File: src/rtl/ex_muldiv_seq.sv
// rtl/ex_muldiv_seq.sv - iterative RV32M multiply/divide sequencer for the EX stage
// Optional feature macro: DIV_ZERO_EARLY_EN (divide-by-zero completes one cycle after start).
module ex_muldiv_seq #(
  parameter int DATA_W = 32
) (
  input  logic              clk,
  input  logic              rst,
  input  logic              start,
  input  logic [2:0]        op,
  input  logic [DATA_W-1:0] src1,
  input  logic [DATA_W-1:0] src2,
  input  logic              flush,
  input  logic              d_stall,
  output logic              busy,
  output logic              done,
  output logic [DATA_W-1:0] result
);

  typedef enum logic [1:0] {IDLE, CALC, FIX, DONE} state_t;

  state_t              state, state_nx;
  logic [2:0]          op_q;
  logic                neg_res, neg_rem, div_zero;
  logic [DATA_W-1:0]   opnd;
  logic [2*DATA_W-1:0] acc;
  logic [4:0]          count;
  logic [DATA_W-1:0]   result_q;

  logic                s1_signed, s2_signed, neg1, neg2, zero_in, start_ok, early;
  logic [DATA_W-1:0]   abs1, abs2;
  logic [DATA_W:0]     mul_sum, div_trial;
  logic [DATA_W-1:0]   div_diff;
  logic                div_ge;
  logic [2*DATA_W-1:0] mul_next, div_next, acc_next, prod_s;
  logic [DATA_W-1:0]   quot_s, rem_s, fix_val;

  // Absolute values are taken only where op treats the operand as signed.
  always_comb begin
    s1_signed = (op == 3'b001) | (op == 3'b010) | (op == 3'b100) | (op == 3'b110);
    s2_signed = (op == 3'b001) | (op == 3'b100) | (op == 3'b110);
    neg1      = s1_signed & src1[DATA_W-1];
    neg2      = s2_signed & src2[DATA_W-1];
    abs1      = neg1 ? -src1 : src1;
    abs2      = neg2 ? -src2 : src2;
    zero_in   = (src2 == '0);
    start_ok  = start & ~flush;
`ifdef DIV_ZERO_EARLY_EN
    early     = op[2] & zero_in;
`else
    early     = 1'b0;
`endif
  end

  // Multiply keeps the multiplier in acc low half and shifts right; divide shifts {rem,quot} left.
  always_comb begin
    mul_sum   = {1'b0, acc[2*DATA_W-1:DATA_W]} + (acc[0] ? {1'b0, opnd} : '0);
    mul_next  = {mul_sum, acc[DATA_W-1:1]};
    div_trial = acc[2*DATA_W-1:DATA_W-1];
    div_ge    = div_trial >= {1'b0, opnd};
    div_diff  = div_trial[DATA_W-1:0] - opnd;
    div_next  = {(div_ge ? div_diff : div_trial[DATA_W-1:0]), acc[DATA_W-2:0], div_ge};
    acc_next  = op_q[2] ? div_next : mul_next;
  end

  always_comb begin
    prod_s  = neg_res ? -acc : acc;
    quot_s  = div_zero ? '1 : (neg_res ? -acc[DATA_W-1:0] : acc[DATA_W-1:0]);
    rem_s   = neg_rem ? -acc[2*DATA_W-1:DATA_W] : acc[2*DATA_W-1:DATA_W];
    fix_val = '0;
    if (op_q[2])
      fix_val = op_q[1] ? rem_s : quot_s;
    else
      fix_val = (op_q[1:0] == 2'b00) ? prod_s[DATA_W-1:0] : prod_s[2*DATA_W-1:DATA_W];
  end

  always_ff @(posedge clk or posedge rst) begin
    if (rst) state <= IDLE;
    else     state <= state_nx;
  end

  always_comb begin
    state_nx = state;
    case (state)
      IDLE:    if (start_ok) state_nx = early ? DONE : CALC;
      CALC:    if (count == 5'd31) state_nx = FIX;
      FIX:     state_nx = DONE;
      DONE:    if (!d_stall) state_nx = IDLE;
      default: state_nx = IDLE;
    endcase
    if (flush) state_nx = IDLE;
  end

  always_ff @(posedge clk or posedge rst) begin
    if (rst) begin
      op_q     <= '0;
      neg_res  <= 1'b0;
      neg_rem  <= 1'b0;
      div_zero <= 1'b0;
      opnd     <= '0;
      acc      <= '0;
      count    <= '0;
      result_q <= '0;
    end else begin
      case (state)
        IDLE: if (start_ok) begin
          op_q     <= op;
          neg_res  <= neg1 ^ neg2;
          neg_rem  <= neg1;
          div_zero <= zero_in;
          opnd     <= op[2] ? abs2 : abs1;
          acc      <= {{DATA_W{1'b0}}, (op[2] ? abs1 : abs2)};
          count    <= '0;
`ifdef DIV_ZERO_EARLY_EN
          if (early) result_q <= op[1] ? src1 : '1;
`endif
        end
        CALC: if (!flush) begin
          acc <= acc_next;
          if (count != 5'd31) count <= count + 5'd1;
        end
        FIX: if (!flush) result_q <= fix_val;
        default: ;
      endcase
    end
  end

  assign busy   = ~rst & (((state == IDLE) & start_ok) | (state == CALC) | (state == FIX));
  assign done   = (state == DONE);
  assign result = result_q;

endmodule

File: config.mk
export PLATFORM = ihp-sg13g2
export DESIGN_NAME = ex_muldiv_seq
export DESIGN_NICKNAME = d
export VERILOG_FILES = /design/src/rtl/ex_muldiv_seq.sv
export SDC_FILE = /design/constraint.sdc
export NUM_CORES = 1
export LEC_CHECK = 0
export CAP_MARGIN = 30
export CORE_ASPECT_RATIO = 1.1
export CORE_MARGIN = 20
export CORE_UTILIZATION = 66
export CTS_CLUSTER_SIZE = 6
export DETAILED_ROUTE_END_ITERATION = 12
export DONT_BUFFER_PORTS = 1
export PLACE_DENSITY = 0.95
export RECOVER_POWER = 25
export SETUP_SLACK_MARGIN = 0.05
export SYNTH_ARGS = -nofsm -noshare
export SYNTH_HDL_FRONTEND = slang
export SYNTH_SLANG_ARGS = --single-unit
File: constraint.sdc
create_clock -name clk -period 5.1 [get_ports clk]
set_input_delay 0.51 -clock clk [delete_from_list [all_inputs] [get_ports clk]]
set_output_delay 0.51 -clock clk [all_outputs]
set_load 0.05 [all_outputs]
Word-level counts from Yosys, hierarchy flattened
Cells that the tools add are included.

cells by class
  equality and inequality tests = 15
  bitwise gates (word level) = 15
  mux-type cells = 26
  order comparisons = 1
  reduce and logical (&&, ||, !) cells = 9
  add/subtract/negate cells = 8

operators with widths
  operator                                                       number
  32-bit two-way mux                                             12
  64-bit two-way mux                                             4
  32-bit negator                                                 4
  64-bit case mux with 2 select lines                            1
  64-bit negator                                                 1
  32-bit by 32-bit adder with 33-bit output                      1
  33-bit by 32-bit >= comparator with 1-bit output               1
  32-bit logical NOT                                             1
  32-bit subtractor                                              1
  5-bit two-way mux                                              3
  5-bit case mux with 2 select lines                             1
  3-bit inequality test, second input constant                   3
  2-bit two-way mux                                              4
  2-bit case mux with 4 select lines                             1
  1-bit OR                                                       7
  3-bit == test, second input constant                           2
  2-bit inequality test, second input constant                   3
  3-bit AND reduction                                            2
  5-bit by 1-bit adder with 5-bit output, second input constant  1
  1-bit bitwise AND                                              5
  5-bit == test, second input constant                           1
  5-bit inequality test, second input constant                   1
  2-bit == test, second input constant                           2
  2-bit logical NOT                                              2
  other kinds (8)                                                10

word-level totals
  output and inout bits = 34
  flip-flop bits (word level) = 141
  logic and storage cells = 83

Logic depth before layout (Yosys ltp)
Gate-level depths: netlist of the first run.

  depth in word-level cells = 9
  mapped depth = 18
  gate-level depth less buffers = 12

Worst setup path before layout of the first run
Ideal clock, no wire load.

  kind = input port to flip-flop
  start point = in src2[1]
  end point = reg acc[30]
  required time = 4,973 ps
  path buffers = 3
  slack = 2,578 ps
  arrival = 2,395 ps
  stages = 15
  cells stage by stage = buf_8 nor4_2 nand4_1 nor4_2 nand4_1 buf_4 or3_2 buf_8 nor4_2 nand3b_1 o21ai_1 xor2_1 nor4_1 nor3_2 a22oi_1

on the way
  word-level cells in the longest chain between the ends = 5

RTL lines
  item                                 line  text
  start: declaration                   11    input logic [DATA_W-1:0] src2,
  32-bit negator                       44    abs2 = neg2 ? -src2 : src2;
  32-bit two-way mux                   44
  32-bit two-way mux                   111   acc <= {{DATA_W{1'b0}}, (op[2] ? abs1 : abs2)};
  64-bit two-way mux                   105   IDLE: if (start_ok) begin
  64-bit case mux with 2 select lines  104   case (state)
  end signal: assignment               111
  end signal: assignment               118   acc <= acc_next;
  end: declaration                     25    logic [2*DATA_W-1:0] acc;

Every way passes these cells. The select of a mux whose other input is x is not followed.
A chain may end at the register's enable or synchronous reset.

Worst setup path after layout of the first run
  start point = reg acc[0]
  end point = reg acc[62]

on the way
  word-level cells in the longest chain between the ends = 5

RTL lines
  item                                       line  text
  32-bit two-way mux                         56    mul_sum = {1'b0, acc[2*DATA_W-1:DATA_W]} + (acc[0] ? {1'b0, opnd} : '0);
  32-bit by 32-bit adder with 33-bit output  56
  64-bit two-way mux                         62    acc_next = op_q[2] ? div_next : mul_next;
  64-bit two-way mux                         117   CALC: if (!flush) begin
  64-bit case mux with 2 select lines        104

Every way passes these cells. The select of a mux whose other input is x is not followed.

==> results.ini, run 1 <==
[critical_path]
worstRegToRegCells = 16
worst_setup_path_start_kind = register
critical_path_required_ns = 5.36
cell_chain_of_the_critical_path = buf_1 > buf_1 > buf_1 > buf_1 > buf_1 > buf_1 > nand2_1 > xor2_1 > or4_1 > a21oi_1 > a221oi_1 > a221oi_1 > a221oi_1 > a21oi_1 > nor4_1 > nand3_1
critical-path-max-stage-delay_ns = 0.50
maximum_fanout_encountered_on_the_critical_timing_path = 8
reg2reg_setup_slack_ns = 1.78
timing_worst_setup_path_type = reg -> reg
timing.critical_path.mode_cell = sg13g2_buf_1
critPathCaptureType = register
critical-path-top-delay-family = buffers and inverters
critical_path.slowest_cell = sg13g2_a221oi_1
r2r-start = acc[0]$_DFFE_PP0P_
worstReg2RegEnd = acc[62]$_DFFE_PP0P_
cp_data_arrival_time_ns = 3.58
path_buf_inv = 6

[clock_tree]
clock_path_buffers = 3
cts.root.buffer_cell = sg13g2_buf_8
clkSinkCount = 141
tritoncts.num_buffers = 49
clk_pin_slew_worst_paths_ns = 0.03
cts_repair_resize_count = 0
tritoncts = done
cts_hold_buffers = 0
worstSkewPairLatency_ns = 0.38
htreeDepth = 5
post_cts.repair.setup_buffers = 0

[outcome]
violations = fanout limit
run_status = finished with violations

[grt]
grtUsagemetal3_pct = 23.2
grtUsagemetal2_pct = 38.3
first_pass_grt_wire_length_um = 114000
grt_max_degree = 97
grt_metal4_use_pct = 4.19
grt_overflow_total = 0
groute.usage.overall_pct = 16.0
first_global_vias = 16100
busiest_layer = Metal2
antenna_found_initial = 0

[layout]
n_fill_cell = 1864
areaGrowthSynthToFinish_pct = 1.32
post_route_cells_drive_above_1_share_pct = 2.91
design.final.nets = 2364
n_antenna_cell = 0
multi_input_area_mm2 = 0.0183
final-seq-area_mm2 = 0.00691

[placed_design]
detailed_place_hpwl_um = 55100
placement.setup.worst_slack_ns = 1.99
place.gp.congestion = 0.603
port_buffers = 0

[drt]
dr.first_iter.drc_count = 2317
drt-wirelength-per-cell_um = 32.6
routed_wirelength_um = 75000
routed_via_density = 7.86
detailedRoute.firstPassIterationCount = 7
detailroute.via_count = 18100
drcViolationCount = 0
antenna_left = 0

[yosys]
syn_inst = 2325
synth_warnings = 1
yosys_register_bits = 141
synth_cell_area_mm2 = 0.0283
synth.net_count = 2397
ys_seq_area_share_pct = 24.4
synth-main-ff-cell = sg13g2_dfrbpq_1
synth.most_common_cell = sg13g2_nand2_1
netlist_top_cells_count = sg13g2_nand2_1, sg13g2_o21ai_1, sg13g2_a21oi_1, sg13g2_buf_1, sg13g2_nor2_1
synthTopCellsByArea = sg13g2_dfrbpq_1, sg13g2_xnor2_1, sg13g2_o21ai_1
share_of_yosys_cell_area_claimed_by_the_top_area_cell_type_pct = 24.4
synth.largest_area_cell = sg13g2_dfrbpq_1
post_synth.cell_area_avg_um2 = 12.2
synth_cell_types = 38

[timing]
drv_fanout = 1
slew_headroom_pct = 69.4
finClkSkew_ns = 0.0114
setup_tns_ns = 0
rsz_0062_raised_after_global_routing = no
final_min_period_over_clock_period_pct = 65.1
min_period_ns = 3.32
final-hold-violation-count = 0
final_slew_viol_count = 0
maxClockFrequency_mhz = 301
setup_viol_count_final = 0
setup_ws_ns = 1.78
worst_slew_pin_slew_ns = 0.766

[hold_path]
worst_hold_path.endpoint = state[1]$_DFFE_PP0P_
hold_path.startpoint = flush
hold-path-cell-count = 1
hold_path_class = in -> reg

[power]
cellLeakagePower_nw = 1020
vdd.ir_drop.worst_v = 0.00509
totalPowerFinal_mw = 6.51
cellPowerDensity_mw_per_mm2 = 227

[floorplanning]
design.portCount = 106
die_w_um = 237
fp.dieH_um = 257
number_of_well_taps = 0
number_of_cell_rows = 56
initial_utilization_pct = 67.9
placeableCoreArea_mm2 = 0.0417
die_area_mm2 = 0.0610

[job]
max_cap_violations = 0

[state kept, by name, indices dropped and copies added, names as in the netlist]
register / cells
result: 32
opnd: 32
op_q: 3
neg_rem: 1
neg_res: 1
count: 5
acc: 64
state: 2
div_zero: 1
[worst reg2reg max path, delay by kind of cell, from the launching register on]
kind | cells | stage delay [ns]
DFF | 1 | 0.28
xor gates and xnor gates | 1 | 0.18
buffers and inverters | 6 | 1.13
and+or+nand+nor | 4 | 0.50
AOI/OAI and AO/OA | 5 | 1.10
[power breakdown]
part / switching, mW / internal (mW)
clock: 0.449 / 0.938
sequential: 0.324 / 1.85
combinational: 1.88 / 1.07
[final cells by class]
type	instances	area share [%]
inverter	73	1.39
timing repair buffer	209	5.29
clock buffer	49	5.25
multi-input combinational	1818	63.7
clock inverter	13	0.247
sequential	141	24.1
[layout by cell type, fill, tap and decap left out, types with 3 or more instances in the layout]
master / instances
sg13g2_or2_1: 37
sg13g2_or4_1: 17
sg13g2_nand3b_1: 7
sg13g2_nand4_1: 15
sg13g2_buf_8: 33
sg13g2_a21o_1: 24
sg13g2_and2_1: 37
sg13g2_buf_1: 209
sg13g2_nor3_1: 64
sg13g2_and3_1: 7
sg13g2_buf_16: 16
sg13g2_and4_1: 8
sg13g2_or3_1: 7
sg13g2_or2_2: 3
sg13g2_nor2b_1: 49
sg13g2_nand2_1: 279
sg13g2_nor2_1: 188
sg13g2_inv_1: 85
sg13g2_mux2_1: 36
sg13g2_nor4_1: 29
sg13g2_dfrbpq_1: 141
sg13g2_a21oi_1: 237
sg13g2_nor3_2: 3
sg13g2_o21ai_1: 271
sg13g2_xor2_1: 90
sg13g2_nand2b_1: 55
sg13g2_nor4_2: 5
sg13g2_nand3_1: 48
sg13g2_xnor2_1: 171
sg13g2_a221oi_1: 39
sg13g2_a22oi_1: 86
[worst max path at each step]
| stage | start | endpoint | slack [ns] | cells past startpoint |
|---|---|---|---|---|
| final | acc[0]$_DFFE_PP0P_ | acc[62]$_DFFE_PP0P_ | 1.78 | 16 |
| after global routing | acc[0]$_DFFE_PP0P_ | acc[62]$_DFFE_PP0P_ | 1.62 | 16 |
| after CTS | acc[0]$_DFFE_PP0P_ | result[9]$_DFFE_PP0P_ | 1.93 | 14 |
| after detailed placement | acc[0]$_DFFE_PP0P_ | acc[62]$_DFFE_PP0P_ | 1.99 | 16 |
| after global placement | acc[0]$_DFFE_PP0P_ | acc[62]$_DFFE_PP0P_ | 2.14 | 16 |
| after floorplan | rst | acc[0]$_DFFE_PP0P_ | 1.98 | 1 |
[per-layer routing]
metal / routed length [um] / share of wire (%)
Metal2: 30000 / 40
Metal3: 30700 / 41
Metal4: 13500 / 18
Metal5: 808 / 1.1
[kinds of logic (layout without fill, tap and decap cells)]
kind of cell    count (synthesis)  after routing  share of synthesized area [%]
buf+inv                       366            344                           11.0
xor+xnor                      261            261                           13.4
mux                            36             36                           2.31
compound gates                658            658                           22.7
simple gates                  863            863                           26.1
flops                         141            141                           24.4
[stage by stage]
stage          cell area [um^2]  util (%)  hold WS, ns  cells
2_1_floorplan             28300         -        0.269   2325
3_3_place_gp              27100      65.0        0.270   2241
3_5_place_dp              27100      65.0        0.275   2241
4_1_cts                   28700      68.8        0.162   2303
5_1_grt                   28700      68.8        0.150   2303
6_report                  28700      68.8        0.187   2303
No activity file was read; power rests on OpenSTA's default activity.
==> run 2: changes to the inputs <==
==> constraint.sdc (replaced) <==
create_clock -name clk -period 3.45 [get_ports clk]
set_input_delay 0.345 -clock clk [delete_from_list [all_inputs] [get_ports clk]]
set_output_delay 0.345 -clock clk [all_outputs]
set_load 0.05 [all_outputs]
==> results.ini, run 2 (synthesis gave the netlist of run 1 again) <==
[timing]
worst_slew_pin_slew_ns = 0.700
final_min_period_over_clock_period_pct = 91.1
setup_viol_count_final = 0
final_slew_viol_count = 0
rsz_0062_raised_after_global_routing = no
slew_headroom_pct = 72.1
maxClockFrequency_mhz = 318
timing.hold.ws_ns = 0.101
final-hold-violation-count = 0
setup_tns_ns = 0
drv_fanout = 1
finClkSkew_ns = 0.0122
min_period_ns = 3.14

[layout]
n_antenna_cell = 0
areaGrowthSynthToFinish_pct = 1.79
final-seq-area_mm2 = 0.00691
multi_input_area_mm2 = 0.0183
design.final.nets = 2379
mostFrequentLayoutCell = sg13g2_nand2_1
mostFrequentLayoutCells = sg13g2_nand2_1, sg13g2_o21ai_1, sg13g2_a21oi_1
max_flop_register = acc
instances_no_fill = 2318
largest_register_ff_count = 64
n_fill_cell = 1778
post_route_cells_drive_above_1_share_pct = 3.06

[grt]
busiest_layer = Metal2
grt_overflow_total = 0
grt_metal4_use_pct = 4.03
antenna_found_initial = 0
first_global_vias = 16600
grtUsagemetal3_pct = 23.7
grt_max_degree = 97
first_pass_grt_wire_length_um = 115000
groute.usage.overall_pct = 16.1
grtUsagemetal2_pct = 38.4

[clock_tree]
tritoncts = done
clk_pin_slew_worst_paths_ns = 0.03
cts.root.buffer_cell = sg13g2_buf_8
worstSkewPairLatency_ns = 0.38
tritoncts.num_buffers = 49
clkSinkCount = 141
htreeDepth = 5
clock_path_buffers = 3

[floorplanning]
initial_utilization_pct = 67.9
placeableCoreArea_mm2 = 0.0417
die_area_mm2 = 0.0610
die_w_um = 237
fp.dieH_um = 257
number_of_well_taps = 0
number_of_cell_rows = 56
design.portCount = 106

[drt]
antenna_left = 0
detailroute.via_count = 18300
routed_via_density = 7.91
drcViolationCount = 0
dr.first_iter.drc_count = 2167
drt-wirelength-per-cell_um = 33.0
routed_wirelength_um = 76400
detailedRoute.firstPassIterationCount = 5

[critical_path]
path_buf_inv = 5
cp_data_arrival_time_ns = 3.39
maximum_fanout_encountered_on_the_critical_timing_path = 8
critPathCaptureType = register
critical-path-top-delay-family = compound AO/OA/AOI/OAI gates
timing_worst_setup_path_type = reg -> reg
critical-path-max-stage-delay_ns = 0.47
critical_path_required_ns = 3.70
cell_chain_of_the_critical_path = buf_1 > buf_1 > buf_1 > buf_1 > buf_1 > nand2_1 > xor2_1 > or4_1 > a21oi_1 > a221oi_1 > a221oi_1 > o21ai_1 > xnor2_1 > mux2_1 > o21ai_1
worst_setup_path_start_kind = register
critical_path.slowest_cell = sg13g2_a221oi_1
timing.critical_path.mode_cell = sg13g2_buf_1

[outcome]
violations = fanout limit
run_status = finished with violations

[job]
max_cap_violations = 0

[hold_path]
hold_path_class = in -> reg

[placed_design]
port_buffers = 0
place.gp.congestion = 0.579
detailed_place_hpwl_um = 55200
dpl.cell_count = 2251

[power]
cellPowerDensity_mw_per_mm2 = 336
cellLeakagePower_nw = 1020
vdd.ir_drop.worst_v = 0.0102

[run 2: cell count changes in the layout (fill, tap and decap cells not counted), sizes merged]
cell and change:
buf +13, dlygate4sd3 +2
[run 2: power breakdown]
| part | internal [mW] | switching, mW |
|---|---|---|
| combinational | 1.59 | 2.81 |
| clock | 1.39 | 0.673 |
| sequential | 2.73 | 0.478 |
| total | 5.71 | 3.96 |
[run 2: timing repair]
item                                   CTS  global route
setup buffers                            0             3
endpoints found under the hold margin    1             1
resized for setup                        0             0
hold buffers                             1             1
setup endpoints to repair                0             2
[run 2: worst register-to-register path: cells and delay by family, from the launching register on]
| kind | cells | stage delay [ns] |
|---|---|---|
| multiplexers | 1 | 0.14 |
| AND/OR/NAND/NOR | 2 | 0.27 |
| flip-flops | 1 | 0.27 |
| buffers and inverters | 5 | 0.94 |
| AO/OA/AOI/OAI | 5 | 1.09 |
| XOR/XNOR | 2 | 0.31 |
[run 2: final cells by class]
| type | instances | area share (%) |
|---|---|---|
| Timing Repair Buffer | 224 | 5.74 |
| Clock buffer | 49 | 5.22 |
| Multi-Input combinational cell | 1818 | 63.4 |
| Sequential cell | 141 | 24.0 |
| Clock inverter | 13 | 0.246 |
| Inverter | 73 | 1.39 |
[run 2: final timing paths]
path,startpoint,end,depth (start not counted),slack (ns)
setup / recovery,acc[0]$_DFFE_PP0P_,acc[61]$_DFFE_PP0P_,15,0.31
min in group asynchronous,rst,opnd[26]$_DFFE_PP0P_,1,0.26
max in group asynchronous,rst,acc[36]$_DFFE_PP0P_,5,2.16
hold / removal,op[0],op_q[0]$_DFFE_PP0P_,1,0.10
hold reg to reg,count[4]$_DFFE_PP0P_,count[4]$_DFFE_PP0P_,2,0.31
setup reg to reg,acc[0]$_DFFE_PP0P_,acc[61]$_DFFE_PP0P_,15,0.31
[run 2: metrics by stage]
| stage | util [%] | worst slack (ns) | power (mW) | instance area (um^2) |
|---|---|---|---|---|
| after global routing | 69.1 | 0.0974 | 10.1 | 28800 |
| after global placement | 65.2 | 0.706 | 7.06 | 27200 |
| after detailed placement | 65.2 | 0.557 | 7.25 | 27200 |
| after floorplan | - | 0.491 | 6.44 | 28300 |
| final | 69.1 | 0.306 | 9.67 | 28800 |
| after CTS | 69.0 | 0.270 | 9.42 | 28700 |
[run 2: per-layer routing]
metal	routed length, um	share of wire (%)
Metal4	13900	18
Metal2	30400	40
Metal3	31300	41
Metal5	852	1.1
